--- src/rtl/axis_packetizer.sv ---
// ---------------------------------------------------------------------------------------------
// axis_packetizer
//
// Cuts an unframed AXI-Stream sample stream (no tlast on the input) into packets of a
// runtime-configurable length by generating tlast. Packet boundaries are honoured strictly:
// a packet that has started is always completed, and the configured length is only sampled
// when a new packet begins. While disabled, the input is drained (accepted and discarded) so
// the source never stalls.
//
// The output side is a 2-entry skid buffer driven straight from registers. s_axis_tready is
// itself a flop computed from next-state values, so there is no combinational path from
// m_axis_tready to s_axis_tready.
//
// Ports:
//   axis_aclk, axis_aresetn   clock, asynchronous active-low reset
//   cfg_enable                1 = produce packets, 0 = finish current packet then drain
//   cfg_packet_len            packet length in beats (0 -> 1, > MAX_PACKET_LEN -> MAX)
//   s_axis_*                  unframed input stream (tready/tdata/tvalid)
//   m_axis_*                  framed output stream (tready/tdata/tvalid/tlast)
//   sts_packet_count          complete packets handed off on the m side (wraps)
//   sts_busy                  packetizing, or beats still queued for the m side
// ---------------------------------------------------------------------------------------------
module axis_packetizer #(
    parameter int unsigned AXIS_TDATA_WIDTH = 32,
    parameter int unsigned MAX_PACKET_LEN   = 1024,
    parameter int unsigned LEN_W            = $clog2(MAX_PACKET_LEN) + 1
) (
    input  logic                        axis_aclk,
    input  logic                        axis_aresetn,

    input  logic                        cfg_enable,
    input  logic [LEN_W-1:0]            cfg_packet_len,

    output logic                        s_axis_tready,
    input  logic [AXIS_TDATA_WIDTH-1:0] s_axis_tdata,
    input  logic                        s_axis_tvalid,

    input  logic                        m_axis_tready,
    output logic [AXIS_TDATA_WIDTH-1:0] m_axis_tdata,
    output logic                        m_axis_tvalid,
    output logic                        m_axis_tlast,

    output logic [31:0]                 sts_packet_count,
    output logic                        sts_busy
);

    typedef enum logic [0:0] {
        StIdle,
        StRun
    } state_e;

    // Legal length range is 1..MAX_PACKET_LEN.
    function automatic logic [LEN_W-1:0] clamp_len(input logic [LEN_W-1:0] len);
        if (len == '0) begin
            return LEN_W'(1);
        end else if (len > LEN_W'(MAX_PACKET_LEN)) begin
            return LEN_W'(MAX_PACKET_LEN);
        end else begin
            return len;
        end
    endfunction

    // -----------------------------------------------------------------------------------------
    // State
    // -----------------------------------------------------------------------------------------
    state_e                      state_q;
    logic [LEN_W-1:0]            remaining_q;   // beats left in the packet after the next one

    logic [AXIS_TDATA_WIDTH-1:0] head_data_q;
    logic                        head_last_q;
    logic                        head_valid_q;
    logic [AXIS_TDATA_WIDTH-1:0] tail_data_q;
    logic                        tail_last_q;
    logic                        tail_valid_q;

    logic                        s_ready_q;
    logic                        busy_q;
    logic [31:0]                 pkt_cnt_q;

    // -----------------------------------------------------------------------------------------
    // Next-state helpers
    // -----------------------------------------------------------------------------------------
    logic             in_acc;
    logic             push;
    logic             pop;
    logic             beat_last;
    logic             run_start;
    logic             run_end;
    logic             run_next;
    logic [LEN_W-1:0] reload_len;
    logic             head_valid_d;
    logic             tail_valid_d;
    logic             push_to_head;
    logic             push_to_tail;

    assign in_acc     = s_axis_tvalid & s_axis_tready;
    // Beats accepted in IDLE (including the enabling cycle) are discarded.
    assign push       = in_acc & (state_q == StRun);
    assign pop        = head_valid_q & m_axis_tready;
    assign beat_last  = (remaining_q == '0);
    assign reload_len = clamp_len(cfg_packet_len) - LEN_W'(1);

    assign run_start  = (state_q == StIdle) & cfg_enable;
    assign run_end    = push & beat_last & ~cfg_enable;
    assign run_next   = run_start | ((state_q == StRun) & ~run_end);

    // Skid buffer occupancy after this edge. A pop frees the head (the tail moves up if
    // present); a push then lands in the first free slot, keeping FIFO order.
    always_comb begin
        head_valid_d = head_valid_q;
        tail_valid_d = tail_valid_q;
        push_to_head = 1'b0;
        push_to_tail = 1'b0;

        if (pop) begin
            if (tail_valid_q) begin
                tail_valid_d = 1'b0;
            end else begin
                head_valid_d = 1'b0;
            end
        end

        if (push) begin
            if (head_valid_d) begin
                push_to_tail = 1'b1;
                tail_valid_d = 1'b1;
            end else begin
                push_to_head = 1'b1;
                head_valid_d = 1'b1;
            end
        end
    end

    // -----------------------------------------------------------------------------------------
    // FSM, skid buffer and status registers
    // -----------------------------------------------------------------------------------------
    always_ff @(posedge axis_aclk or negedge axis_aresetn) begin
        if (!axis_aresetn) begin
            state_q      <= StIdle;
            remaining_q  <= '0;
            head_data_q  <= '0;
            head_last_q  <= 1'b0;
            head_valid_q <= 1'b0;
            tail_data_q  <= '0;
            tail_last_q  <= 1'b0;
            tail_valid_q <= 1'b0;
            s_ready_q    <= 1'b1;
            busy_q       <= 1'b0;
            pkt_cnt_q    <= '0;
        end else begin
            case (state_q)
                StIdle: begin
                    if (cfg_enable) begin
                        state_q     <= StRun;
                        remaining_q <= reload_len;
                    end
                end
                StRun: begin
                    if (push) begin
                        if (!beat_last) begin
                            remaining_q <= remaining_q - LEN_W'(1);
                        end else if (cfg_enable) begin
                            // Only point where a new length is picked up mid-stream.
                            remaining_q <= reload_len;
                        end else begin
                            state_q <= StIdle;
                        end
                    end
                end
                default: begin
                    state_q <= StIdle;
                end
            endcase

            if (push_to_head) begin
                head_data_q <= s_axis_tdata;
                head_last_q <= beat_last;
            end else if (pop && tail_valid_q) begin
                head_data_q <= tail_data_q;
                head_last_q <= tail_last_q;
            end

            if (push_to_tail) begin
                tail_data_q <= s_axis_tdata;
                tail_last_q <= beat_last;
            end

            head_valid_q <= head_valid_d;
            tail_valid_q <= tail_valid_d;

            // IDLE always drains; RUN accepts only while a slot will be free.
            s_ready_q <= ~run_next | ~tail_valid_d;
            busy_q    <= run_next | head_valid_d;

            if (pop && head_last_q) begin
                pkt_cnt_q <= pkt_cnt_q + 32'd1;
            end
        end
    end

    // -----------------------------------------------------------------------------------------
    // Outputs
    // -----------------------------------------------------------------------------------------
    assign s_axis_tready    = s_ready_q;
    assign m_axis_tdata     = head_data_q;
    assign m_axis_tvalid    = head_valid_q;
    assign m_axis_tlast     = head_last_q;
    assign sts_packet_count = pkt_cnt_q;
    assign sts_busy         = busy_q;

endmodule

--- config.mk ---
export PLATFORM = asap7
export DESIGN_NAME = axis_packetizer
export DESIGN_NICKNAME = d
export VERILOG_FILES = /design/src/rtl/axis_packetizer.sv
export SDC_FILE = /design/constraint.sdc
export NUM_CORES = 1
export LEC_CHECK = 0
export BUFFER_PORTS_ARGS = -buffer_cell BUFx4_ASAP7_75t_R
export CORE_ASPECT_RATIO = 0.75
export CORE_MARGIN = 3
export CORE_UTILIZATION = 53
export CORNER = BC
export CTS_CLUSTER_DIAMETER = 40
export DETAILED_ROUTE_END_ITERATION = 16
export PLACE_DENSITY = 0.79
export SLEW_MARGIN = 15
export SYNTH_ARGS = -nofsm -noshare
export SYNTH_HDL_FRONTEND = slang
export SYNTH_SLANG_ARGS = --single-unit
--- constraint.sdc ---
# times in ps, capacitances in fF
create_clock -name axis_aclk -period 300 [get_ports axis_aclk]
set_clock_uncertainty 10 [all_clocks]
set_input_delay 45 -clock axis_aclk [delete_from_list [all_inputs] [get_ports axis_aclk]]
set_output_delay 45 -clock axis_aclk [all_outputs]
set_load 5 [all_outputs]
==> After elaboration in Yosys (flattened, before gate mapping) <==
Cells that the tools add are included.
{ "totals": {"register_bits": 114, "out_inout_bits": 68} }
{ "op_classes": {"add_sub_neg": 3, "bitwise": 15, "muxes": 24, "n_reduce_logical": 5, "order_cmp": 1, "n_eq_ne": 1} }
{ "op_table": {"columns": ["cell", "count"], "rows": [
  ["2-to-1 mux 32 bit", 2],
  ["2-to-1 mux 11 bit", 5],
  ["adder 32 x 1 -> 32 bit, second input constant", 1],
  ["logical NOT 11 bit", 2],
  ["one-hot mux 11 bit (2 select lines)", 1],
  ["subtractor 11 x 1 -> 11 bit, second input constant", 2],
  ["2-to-1 mux 1 bit", 15],
  ["> comparator 11 bit, second input constant", 1],
  ["AND 1 bit", 7],
  ["NOT 1 bit", 5],
  ["OR 1 bit", 3],
  ["logical AND 1 bit", 2],
  ["!= test 2 x 1 -> 1 bit, second input constant", 1],
  ["one-hot mux 1 bit (2 select lines)", 1],
  ["nonzero test 2 bit", 1]
]} }

==> Logic depth before layout (Yosys ltp) <==
Gate-level depths: netlist (run 1).
{ "logic_depth": {"word_depth": 9, "ltp_mapped": 8, "depth_no_buf": 5} }

==> Worst setup path after synthesis (run 1) <==
Ideal clock, no wire load.
{ "synth_timing": {"path_type": "reg-to-reg", "start": "reg pkt_cnt_q[7] (netlist: sts_packet_count[7])", "end": "reg pkt_cnt_q[31] (netlist: sts_packet_count[31])", "synth_period_minus_slack_ps": 252.1, "setup_slack_ps": 47.9, "path_buffers": 1, "setup_time_ps": 15.6, "stages_incl_launch_ff": 7, "t_arrival_ps": 226.5, "path_cell_list": "DFFASRHQNx1 -> OR5x1 -> OR5x1 -> OR5x1 -> BUFx3 -> OR5x1 -> XNOR2x1"} }
{ "synth_via": {"elab_chain_cells": 1} }
{ "synth_rtl": {"columns": ["element", "line_no", "source"], "rows": [
  ["from (decl)", "78", "logic [31:0] pkt_cnt_q;"],
  ["from (signal assigned)", "196", "pkt_cnt_q <= pkt_cnt_q + 32'd1;"],
  ["adder 32 x 1 -> 32 bit", "196", null]
]} }
Every way passes these cells.
A chain may end at the register's enable or synchronous reset.

==> Worst setup path in the final report (run 1) <==
Ends and elaborated chain as after synthesis.

==> results.rst, run 1 <==
.. list-table::
   :header-rows: 1

   * - Metric
     - Value
   * - Post-route clock period utilization
     - 0.912
   * - Result of the run
     - completed
   * - Hold_buf cts
     - 36
   * - CTS sink count
     - 114
   * - Main synth FF type
     - DFFASRHQNx1
   * - Final cell count without fillers
     - 928
   * - Gates resized, CTS repair
     - 0
   * - Worst Path Required
     - 335 ps
   * - Slew at the pin closest to its max-slew limit
     - 108 ps
   * - Area leader, netlist
     - DFFASRHQNx1
   * - Crit-path most repeated cell
     - OR5x1
   * - Nets@finish
     - between 800 and 900
   * - Worst ir drop on vdd
     - 10.5 mV
   * - RSZ-0062 raised after global routing
     - no
   * - Number of fill cells in the layout
     - 736
   * - Yosys synthesis warning count
     - 1
   * - M3 WL post-DR
     - 992 microns
   * - Design area
     - 111 sq um
   * - Count of buffers inserted at the top-level ports
     - 115
   * - Area share of the leading cell type in the synthesized netlist
     - 0.511
   * - Number of buffers and inverters on the critical path
     - 0
   * - Final setup TNS
     - 0 ps
   * - Most repeated cell in the gate-level netlist after synthesis
     - INVx1
   * - WL M4
     - 220 microns
   * - Half-perimeter wire length after detailed placement
     - approximately 1500 microns
   * - CTS H-tree depth
     - 4
   * - Arrival time of data at the critical path endpoint
     - 309 ps
   * - Number of failing setup endpoints in the final timing report
     - 0
   * - Portion of total power attributed to sequential cells
     - 0.360
   * - Total number of vias
     - 6274
   * - Top post-synthesis cells by count
     - 119 x INVx1, 114 x DFFASRHQNx1, 46 x AO21x1, 40 x NOR2x1, 38 x AND2x2
   * - Area after DPL
     - just over 100 sq um
   * - CTS Buf Count
     - 17
   * - Placed Cells
     - 860
   * - Total net switching power
     - ~0.99 mW
   * - Cell types occupying the most area after synthesis
     - DFFASRHQNx1 51%, XNOR2x2 6.5%, INVx1 6.2%
   * - Die height
     - 16.9 microns
   * - Peak fanout along the critical path
     - 6
   * - Layout area overhead
     - 31.1%
   * - Antenna diode count
     - 0
   * - Cell breakdown of the critical path
     - OR5x1, OR5x1, OR5x1, OR5x1, XNOR2x1
   * - First-pass GRT wire length
     - between 3000 and 4000 microns
   * - Post-detailed-route DRC marker count
     - 0
   * - Headroom to the max-slew limit
     - 0.661
   * - DRC violation total after the first TritonRoute iteration
     - 235
   * - Post-route worst hold slack
     - 3.40 ps
   * - Wire length on M2
     - 675 microns
   * - Pin count of the biggest net entering global routing
     - between 40 and 50
   * - Pwr Density
     - 25700 nW/um^2
   * - TritonCTS clock tree
     - done
   * - Final Critical Period
     - 273 ps
   * - Leak
     - 54.9 nW
   * - Wire per inst
     - 2.14 microns
   * - Part of the power in the clock network
     - 0.250
   * - Clock slew at reported path FFs
     - around 11 ps
   * - Overflow after GRT
     - 0
   * - GR Util All Layers
     - 0.0679
   * - Worst Path Class, Setup
     - flip-flop to flip-flop
   * - Delay-heaviest family, CP
     - simple AND/OR/NAND/NOR gates
   * - Final Wtd Congestion
     - around 0.55
   * - Initial standard-cell utilization of the core
     - 0.552
   * - Max-slew violation total from the final report
     - 0
   * - Skew-Pair Late Insertion Delay
     - 61 ps
   * - Cell Int Power
     - 1.86 mW
   * - Mean instance size in the synthesized netlist
     - 0.149 sq um
   * - DRT antenna net count
     - 0
   * - Via count of the first global-routing pass
     - a little under 6000
   * - Endpoint class of the critical path
     - flip-flop
   * - Area enclosed by the die boundary
     - 349 sq um
   * - Die W
     - between 20 and 25 microns
   * - Placeable core region
     - 153 sq um
   * - Wirelength, routed
     - 1990 microns
   * - Post-CTS repair timing setup buffer count
     - 0
   * - Logic pwr share
     - 0.390
   * - Share of synthesized registers carrying an async set or reset
     - 1.00
   * - Top Ports
     - 116
   * - Slowest CP cell
     - OR5x1
   * - Register bit total from synthesis
     - 114
   * - Site Rows
     - 39
   * - Maximum operating frequency
     - 3660 MHz
   * - Root Driver
     - BUFx4
   * - Setup crit start kind
     - flip-flop
   * - Max stage delay on crit path
     - 53 ps
   * - Largest buffer count on any clock path
     - 2
   * - Unique masters post-synth
     - 34
   * - Max-cap violations
     - 0
   * - Fraction of final layout cells with drive strength greater than 1
     - 0.347
   * - DR vias/cell
     - 6.76
   * - Switching portion of total power
     - 0.346
   * - First drt pass iteration count
     - 3
   * - Number of standard cells after synthesis
     - 569
   * - Post-synth design cell area
     - 84.5 sq um
   * - Final hold violation count
     - 0
   * - Worst hold path type
     - input port to flip-flop
   * - Fraction of the yosys area taken by sequential cells
     - 0.511
==> worst min-delay path, stage by stage <==
cell and delay, ps:
BUFx2 10, BUFx4 18, AOI21x1 10
==> power groups by stage <==
stage	Combinational [mW]	Sequential [mW]	Clock, mW
final	1.11	1.03	0.711
after global routing	1.16	1.04	0.735
after CTS	1.12	1.03	0.715
after detailed placement	1.10	1.03	0
after global placement	1.09	1.03	0
after floorplan	0.793	1.01	0
==> area by class of cell <==
type,count,area [sq um],area share
multi-input combinational,312,34.4,0.310
timing repair buffer,160,15.3,0.138
tap,78,2.27,0.0205
clock inverter,6,0.481,0.00434
sequential,114,43.2,0.390
inverter,119,5.21,0.0470
clock buffer,25,4.94,0.0446
tie,114,4.99,0.0450
==> placed cells by master (no fill, tap or decap), types with 5 or more instances in the layout <==
cell type and n:
AND2x2 38, TIEHIx1 114, NAND2x1 6, AO221x1 32
OR2x2 6, DFFASRHQNx1 114, BUFx8 5, AOI21x1 5
XNOR2x2 34, OR4x1 11, BUFx10 16, BUFx2 37
OA21x2 15, OR5x1 10, OR3x1 21, AO21x1 46
NOR2x1 40, INVx1 119, BUFx3 5, AND3x1 13
OAI21x1 5, BUFx4 116
==> state kept, by name, indices dropped and copies added, names as in the netlist, 11 cells and up <==
| name | count |
|---|---|
| m_axis_tdata | 32 |
| sts_packet_count | 32 |
| tail_data_q | 32 |
| remaining_q | 11 |
==> stage by stage <==
| step | setup slack, ps | power, mW | util |
|---|---|---|---|
| after floorplan | 47.9 | 1.81 | - |
| after global placement | 38.8 | 2.12 | 0.671 |
| after detailed placement | 35.4 | 2.13 | 0.671 |
| after CTS | 30.6 | 2.86 | 0.724 |
| after global routing | 26.3 | 2.93 | 0.724 |
| final | 26.5 | 2.85 | 0.724 |
==> kinds of logic (layout without fill, tap and decap cells) <==
family	Yosys count	in the layout	synth area share
AOI/OAI and AO/OA	118	118	0.161
xor gates and xnor gates	37	37	0.0706
buffers and inverters	142	310	0.0816
DFF	114	114	0.511
other	1	114	0.000518
and+or+nand+nor	157	157	0.174
==> worst paths after layout <==
check                      slack (ps)  cells past startpoint              endpoint           startpoint
max                                27                      5  sts_packet_count[31]  sts_packet_count[7]
min                                 3                      3          tail_valid_q        m_axis_tready
max reg2reg                        27                      5  sts_packet_count[31]  sts_packet_count[7]
min reg2reg                        33                      1        remaining_q[2]       remaining_q[2]
max in group asynchronous         193                      4        tail_data_q[5]         axis_aresetn
min in group asynchronous          10                      3      m_axis_tdata[18]         axis_aresetn
==> metal layers <==
layer	part of all wire	vias to the layer above	global-route usage
M5	0.051	4	0.0212
M2	0.34	3446	0.145
M1	-	2300	-
M3	0.50	419	0.138
M4	0.11	103	0.0268
M6	0	2	0
M7	0	-	0
Note: power is estimated with default switching activity, not from simulation.
==> run 2, diff against run 1 <==
Settings changed: BUFFER_PORTS_ARGS -buffer_cell BUFx4_ASAP7_75t_R to -buffer_cell BUFx2_ASAP7_75t_R, HOLD_SLACK_MARGIN set to 12.0.
==> run 2 against run 1 <==
Effect of this change:
- power down 3.2%
- global-route usage rose by 0.13 points
- core utilization fell by 0.25 points
- design area decreased by 0.34%
- register-to-register slack improved by 3 ps
- critical path depth is the same
- worst hold slack better by 9.9 ps
- maximum frequency increased by 1.0%
- first-iteration DRC count grew 6.8%
- wire length increased by 1.1%
- die area unchanged
- via count is 2.4% higher
- critical path type unchanged
- largest cell class unchanged
==> results.rst, run 2 (synthesis gave the netlist of run 1 again) <==
.. list-table::
   :header-rows: 1

   * - Metric
     - Value
   * - Most common cell after layout, fill and taps aside
     - BUFx2
   * - Leak
     - 52.9 nW (-3.7%)
   * - Worst Path Required
     - 336 ps (about the same)
   * - Final setup TNS
     - 0 ps (unchanged)
   * - CTS Buf Count
     - 17 (unchanged)
   * - Routing layer with the top usage in global route
     - M2
   * - Clock slew at reported path FFs
     - 11 ps (about the same)
   * - Setup crit start kind
     - flip-flop
   * - RSZ-0062 raised after global routing
     - no
   * - Overflow after GRT
     - 0 (unchanged)
   * - Wirelength, routed
     - 2010 microns (+1.1%)
   * - Total number of vias
     - 6423 (+2.4%)
   * - Area enclosed by the die boundary
     - 349 sq um (unchanged)
   * - Result of the run
     - completed
   * - Endpoint class of the critical path
     - flip-flop
   * - M2 usage in global routing
     - 0.146 (+0.00131)
   * - Root Driver
     - BUFx4
   * - Max-slew violation total from the final report
     - 0 (unchanged)
   * - DRT antenna net count
     - 0 (unchanged)
   * - Die height
     - 16.9 microns (unchanged)
   * - Slack of the critical path
     - 29.2 ps (+2.70 ps)
   * - Hold_buf cts
     - 78 (+120%)
   * - Pwr Density
     - 25000 nW/um^2 (-2.8%)
   * - Headroom to the max-slew limit
     - 0.700 (+0.0391)
   * - Die W
     - 20.6 microns (unchanged)
   * - Post-CTS repair timing setup buffer count
     - 0 (unchanged)
   * - Maximum operating frequency
     - 3690 MHz (+1.0%)
   * - GRT M4 Usage
     - 0.0275 (+0.000656)
   * - Site Rows
     - 39 (unchanged)
   * - Post-detailed-route DRC marker count
     - 0 (unchanged)
   * - Half-perimeter wire length after detailed placement
     - 1480 microns (-0.33%)
   * - Layout area overhead
     - 30.6%
   * - CTS H-tree depth
     - 4 (unchanged)
   * - Arrival time of data at the critical path endpoint
     - 306 ps (-2 ps)
   * - Via count of the first global-routing pass
     - 6092 (+3.6%)
   * - Placeable core region
     - 153 sq um (unchanged)
   * - Post-Place Setup Slack
     - 35.5 ps (+0.0782 ps)
   * - Slowest CP cell
     - OR5x1
   * - Slew at the pin closest to its max-slew limit
     - 95.9 ps (-12.5 ps)
   * - TritonCTS clock tree
     - done
   * - Delay-heaviest family, CP
     - simple AND/OR/NAND/NOR gates
   * - Worst ir drop on vdd
     - 9.39 mV (-10%)
   * - Worst hold path type
     - input port to flip-flop
   * - First-pass GRT wire length
     - 3140 microns (+1.5%)
   * - Final Critical Period
     - 271 ps (-2.70 ps)
   * - Post-route clock period utilization
     - 0.903 (-0.00900)
   * - Crit-path most repeated cell
     - OR5x1
   * - GR Util All Layers
     - 0.0693 (+0.00133)
   * - Fraction of final layout cells with drive strength greater than 1
     - 0.380 (+0.0328)
   * - CTS sink count
     - 114 (unchanged)
   * - Max-cap violations
     - 0 (unchanged)
   * - Largest buffer count on any clock path
     - 2 (unchanged)
   * - Final Wtd Congestion
     - 0.571 (+3.6%)
   * - Antenna diode count
     - 0 (unchanged)
   * - DRC violation total after the first TritonRoute iteration
     - 251 (+6.8%)
   * - Number of buffers and inverters on the critical path
     - 0 (unchanged)
   * - DR vias/cell
     - 6.60 (-2.4%)
   * - Nets@finish
     - 930 (+5.0%)
   * - Pin count of the biggest net entering global routing
     - 34 (-28%)
   * - Commonest cells after routing, fill and taps aside
     - 195 x BUFx2, 119 x INVx1, 114 x DFFASRHQNx1, 114 x TIEHIx1, 46 x AO21x1
   * - Count of buffers inserted at the top-level ports
     - 115 (unchanged)
   * - First drt pass iteration count
     - 4 (+1)
   * - Worst Path Class, Setup
     - flip-flop to flip-flop
   * - Peak fanout along the critical path
     - 6 (unchanged)
   * - Max stage delay on crit path
     - 52 ps (about the same)
   * - Cell breakdown of the critical path
     - OR4x1, OR5x1, OR5x1, OR5x1, XNOR2x1
   * - Wire per inst
     - 2.07 microns (-3.6%)
   * - Number of fill cells in the layout
     - 796 (+8.2%)
   * - Top Ports
     - 116 (unchanged)
   * - Initial standard-cell utilization of the core
     - 0.552 (unchanged)
   * - Skew-Pair Late Insertion Delay
     - 61 ps (about the same)
   * - Global-route M3 utilization
     - 0.141 (+0.00318)
   * - Final hold violation count
     - 0 (unchanged)
   * - Gates resized, CTS repair
     - 0 (unchanged)
   * - Number of failing setup endpoints in the final timing report
     - 0 (unchanged)
==> run 2: cell types whose count changed in the layout (fill, tap and decap cells not counted), sizes merged <==
cell  change
INV       +4
BUF      +41
==> run 2: worst register-to-register path, stage delays in order, from the launching register on <==
cell         delay [ps]
DFFASRHQNx1          52
OR4x1                38
OR5x1                50
OR5x1                53
OR5x1                41
XNOR2x1              10
==> run 2: power by group <==
group	internal, mW	leakage, nW	switching (mW)
registers	0.862	13.3	0.166
clock network	0.426	4.78	0.261
logic	0.462	34.8	0.578
total	1.75	52.9	1.01
==> run 2: final cells by class <==
type                            instances  area (sq um)  area share
Sequential cell                       114          43.2       0.391
Clock buffer                           22          4.37      0.0396
Timing Repair Buffer                  204          15.1       0.137
Multi-Input combinational cell        312          34.4       0.311
Tie cell                              114          4.99      0.0452
Clock inverter                         10         0.846     0.00766
Tap cell                               78          2.27      0.0206
Inverter                              119          5.21      0.0472
==> run 2: layer usage <==
layer / part of all wire / wire length (microns)
M7: 0 / 0
M6: 0 / 0
M5: 0.048 / 97
M4: 0.13 / 255
M3: 0.49 / 990
M2: 0.33 / 668
==> run 2: worst paths after layout <==
kind                                      start              endpoint  slack [ps]  cells after the start
hold / removal                  s_axis_tdata[4]       m_axis_tdata[4]          13                      4
setup reg to reg           sts_packet_count[10]  sts_packet_count[31]          29                      5
hold reg to reg            sts_packet_count[31]  sts_packet_count[31]          32                      2
setup / recovery           sts_packet_count[10]  sts_packet_count[31]          29                      5
min in group asynchronous          axis_aresetn         s_axis_tready          29                      5
max in group asynchronous          axis_aresetn        remaining_q[6]         214                      5
==> run 2: stage by stage <==
step | power (mW) | util | hold slack [ps] | area [sq um] | instances
6_report | 2.75 | 0.722 | 13.3 | 110 | 973
5_1_grt | 2.84 | 0.722 | 12.0 | 110 | 973
3_3_place_gp | 2.04 | 0.650 | 31.1 | 99.4 | 862
2_1_floorplan | 1.81 | - | 9.21 | 89.4 | 682
4_1_cts | 2.77 | 0.721 | 12.1 | 110 | 972
3_5_place_dp | 2.05 | 0.650 | 31.5 | 99.4 | 862
==> run 3, diff against run 2 <==
Settings changed: PLACE_DENSITY 0.79 to 0.77.
==> run 3 against run 2 <==
Effect of this change:
- combinational power about the same
- worst hold slack about the same
- core utilization rose by 0.65 points
- non-clock buffer count up 11
- clock power increased by 4.7%
- register-to-register slack gained 2 ps
- sequential power is essentially flat
- design area grew 0.90%
- sequential cell count unchanged
- maximum frequency increased by 0.92%
==> results.rst, run 3 (synthesis gave the netlist of run 1 again) <==
.. list-table::
   :header-rows: 1

   * - Metric
     - Value
   * - CTS Buf Count
     - 17 (unchanged)
   * - Wirelength, routed
     - 2000 microns (-0.40%)
   * - Initial standard-cell utilization of the core
     - 0.552 (unchanged)
   * - Max stage delay on crit path
     - 53 ps (about the same)
   * - Skew-Pair Late Insertion Delay
     - 62 ps (about the same)
   * - Die W
     - 20.6 microns (unchanged)
   * - Total area of sequential cells
     - 43.2 sq um (unchanged)
   * - Peak fanout along the critical path
     - 6 (unchanged)
   * - Setup crit start kind
     - flip-flop
   * - Count of buffers inserted at the top-level ports
     - 115 (unchanged)
   * - First drt pass iteration count
     - 4 (unchanged)
   * - Final hold violation count
     - 0 (unchanged)
   * - Site Rows
     - 39 (unchanged)
   * - Number of buffers and inverters on the critical path
     - 0 (unchanged)
   * - Max-slew violation total from the final report
     - 0 (unchanged)
   * - Largest buffer count on any clock path
     - 2 (unchanged)
   * - Overflow after GRT
     - 0 (unchanged)
   * - Worst Path Class, Setup
     - flip-flop to flip-flop
   * - Most common cell after layout, fill and taps aside
     - BUFx2
   * - Half-perimeter wire length after detailed placement
     - 1430 microns (-3.3%)
   * - Area of the multi-input gates
     - 34.4 sq um (unchanged)
   * - Setup slack, reg-to-reg
     - 32 ps (+2 ps)
   * - Post-route clock period utilization
     - 0.894 (-0.00821)
   * - Area enclosed by the die boundary
     - 349 sq um (unchanged)
   * - Final setup TNS
     - 0 ps (unchanged)
   * - DR vias/cell
     - 6.60 (about the same)
   * - Total number of vias
     - 6486 (+0.98%)
   * - Clock slew at reported path FFs
     - 10 ps (about the same)
   * - Slowest CP cell
     - OR5x1
   * - Slew at the pin closest to its max-slew limit
     - 97.6 ps (+1.68 ps)
   * - Worst Path Required
     - 335 ps (about the same)
   * - Top Ports
     - 116 (unchanged)
   * - Cell breakdown of the critical path
     - OR5x1, OR5x1, OR5x1, OR5x1, XNOR2x1
   * - DRC violation total after the first TritonRoute iteration
     - 239 (-4.8%)
   * - Worst Hold Path Cells
     - 5 (+1)
   * - Via count of the first global-routing pass
     - 6053 (-0.64%)
   * - Layout area overhead
     - 31.8%
   * - Fraction of final layout cells with drive strength greater than 1
     - 0.386 (+0.00617)
   * - GR Util All Layers
     - 0.0683 (-0.000950)
   * - Max-cap violations
     - 0 (unchanged)
   * - CTS H-tree depth
     - 4 (unchanged)
   * - Number of failing setup endpoints in the final timing report
     - 0 (unchanged)
   * - Leak
     - 53.6 nW (+1.3%)
   * - FF-to-FF path depth
     - 5 (unchanged)
   * - Placeable core region
     - 153 sq um (unchanged)
   * - Pin count of the biggest net entering global routing
     - 44 (+29%)
   * - Placed Cells
     - 861 (-0.12%)
   * - RSZ-0062 raised after global routing
     - no
   * - Die height
     - 16.9 microns (unchanged)
   * - Post-detailed-route DRC marker count
     - 0 (unchanged)
   * - Endpoint class of the critical path
     - flip-flop
   * - M3 WL post-DR
     - 961 microns (-2.9%)
   * - Worst hold path type
     - input port to flip-flop
   * - Total power
     - 2.79 mW (+1.2%)
   * - Final Critical Period
     - 268 ps (-2.46 ps)
   * - Wire per inst
     - 2.04 microns (-1.3%)
   * - Crit-path most repeated cell
     - OR5x1
   * - Maximum operating frequency
     - 3730 MHz (+0.92%)
   * - Slack of the critical path
     - 31.7 ps (+2.46 ps)
   * - Wire length on M2
     - 675 microns (+1.0%)
   * - Worst ir drop on vdd
     - 9.17 mV (-2.4%)
   * - Root Driver
     - BUFx4
   * - Number of logic stages on the critical path including buffering
     - 5 (unchanged)
   * - DRT antenna net count
     - 0 (unchanged)
   * - Post-Place Setup Slack
     - 35.9 ps (+0.360 ps)
   * - Final cell count without fillers
     - 982 (+0.92%)
   * - Post-CTS repair timing setup buffer count
     - 0 (unchanged)
   * - Final Wtd Congestion
     - 0.571 (about the same)
   * - Commonest cells after routing, fill and taps aside
     - 209 x BUFx2, 119 x INVx1, 114 x DFFASRHQNx1, 114 x TIEHIx1, 46 x AO21x1
   * - CTS sink count
     - 114 (unchanged)
   * - TritonCTS clock tree
     - done
   * - Pwr Density
     - 25000 nW/um^2 (+0.28%)
   * - Result of the run
     - completed
   * - Antenna diode count
     - 0 (unchanged)
   * - Delay-heaviest family, CP
     - simple AND/OR/NAND/NOR gates
   * - Headroom to the max-slew limit
     - 0.695 (-0.00524)
   * - Arrival time of data at the critical path endpoint
     - 303 ps (-3 ps)
   * - WL M4
     - 256 microns (+0.39%)
   * - Number of fill cells in the layout
     - 755 (-5.2%)
   * - Nets@finish
     - 941 (+1.2%)
   * - First-pass GRT wire length
     - 3110 microns (-0.95%)
==> run 3: report_power, final <==
| group | switching, mW | internal [mW] | total (mW) |
|---|---|---|---|
| Combinational | 0.580 | 0.463 | 1.04 |
| Clock | 0.227 | 0.492 | 0.719 |
| Sequential | 0.163 | 0.863 | 1.03 |
==> run 3: final cells by class <==
cell class                 count  share of cell area
tie                          114              0.0448
clock inverter                 1            0.000785
inverter                     119              0.0467
sequential                   114               0.388
clock buffer                  29              0.0484
multi-input combinational    312               0.308
timing repair buffer         215               0.142
tap                           78              0.0204
==> run 3: final timing paths <==
kind / startpoint / endpoint
worst max-delay path: sts_packet_count[7] / sts_packet_count[31]
worst min-delay path: cfg_packet_len[9] / remaining_q[9]
worst max register to register: sts_packet_count[7] / sts_packet_count[31]
worst min register to register: sts_packet_count[31] / sts_packet_count[31]
max in group asynchronous: axis_aresetn / remaining_q[0]
min in group asynchronous: axis_aresetn / s_axis_tready
==> run 3: metrics by stage <==
stage / hold slack [ps] / utilization / instance area, sq um
after global placement: 31.1 / 0.649 / 99.3
after detailed placement: 31.4 / 0.649 / 99.3
after global routing: 12.1 / 0.728 / 111
after CTS: 12.2 / 0.722 / 110
final: 13.4 / 0.728 / 111
after floorplan: 9.21 / - / 89.4
==> run 3: timing repair <==
action                    in CTS  in global routing
gates resized for setup        0                  0
hold endpoints to repair     102                 14
hold buffers                  78                 13
==> run 3: worst register-to-register path: stages (launching register included) <==
cell	delay [ps]
DFFASRHQNx1	48
OR5x1	41
OR5x1	48
OR5x1	54
OR5x1	42
XNOR2x1	10
==> run 3: metal layers <==
layer	global-route usage	vias to the layer above	part of all wire
M5	0.0243	4	0.054
M3	0.134	460	0.48
M7	0	-	0
M2	0.145	3523	0.34
M6	0	0	0
M1	-	2408	-
M4	0.0307	91	0.13
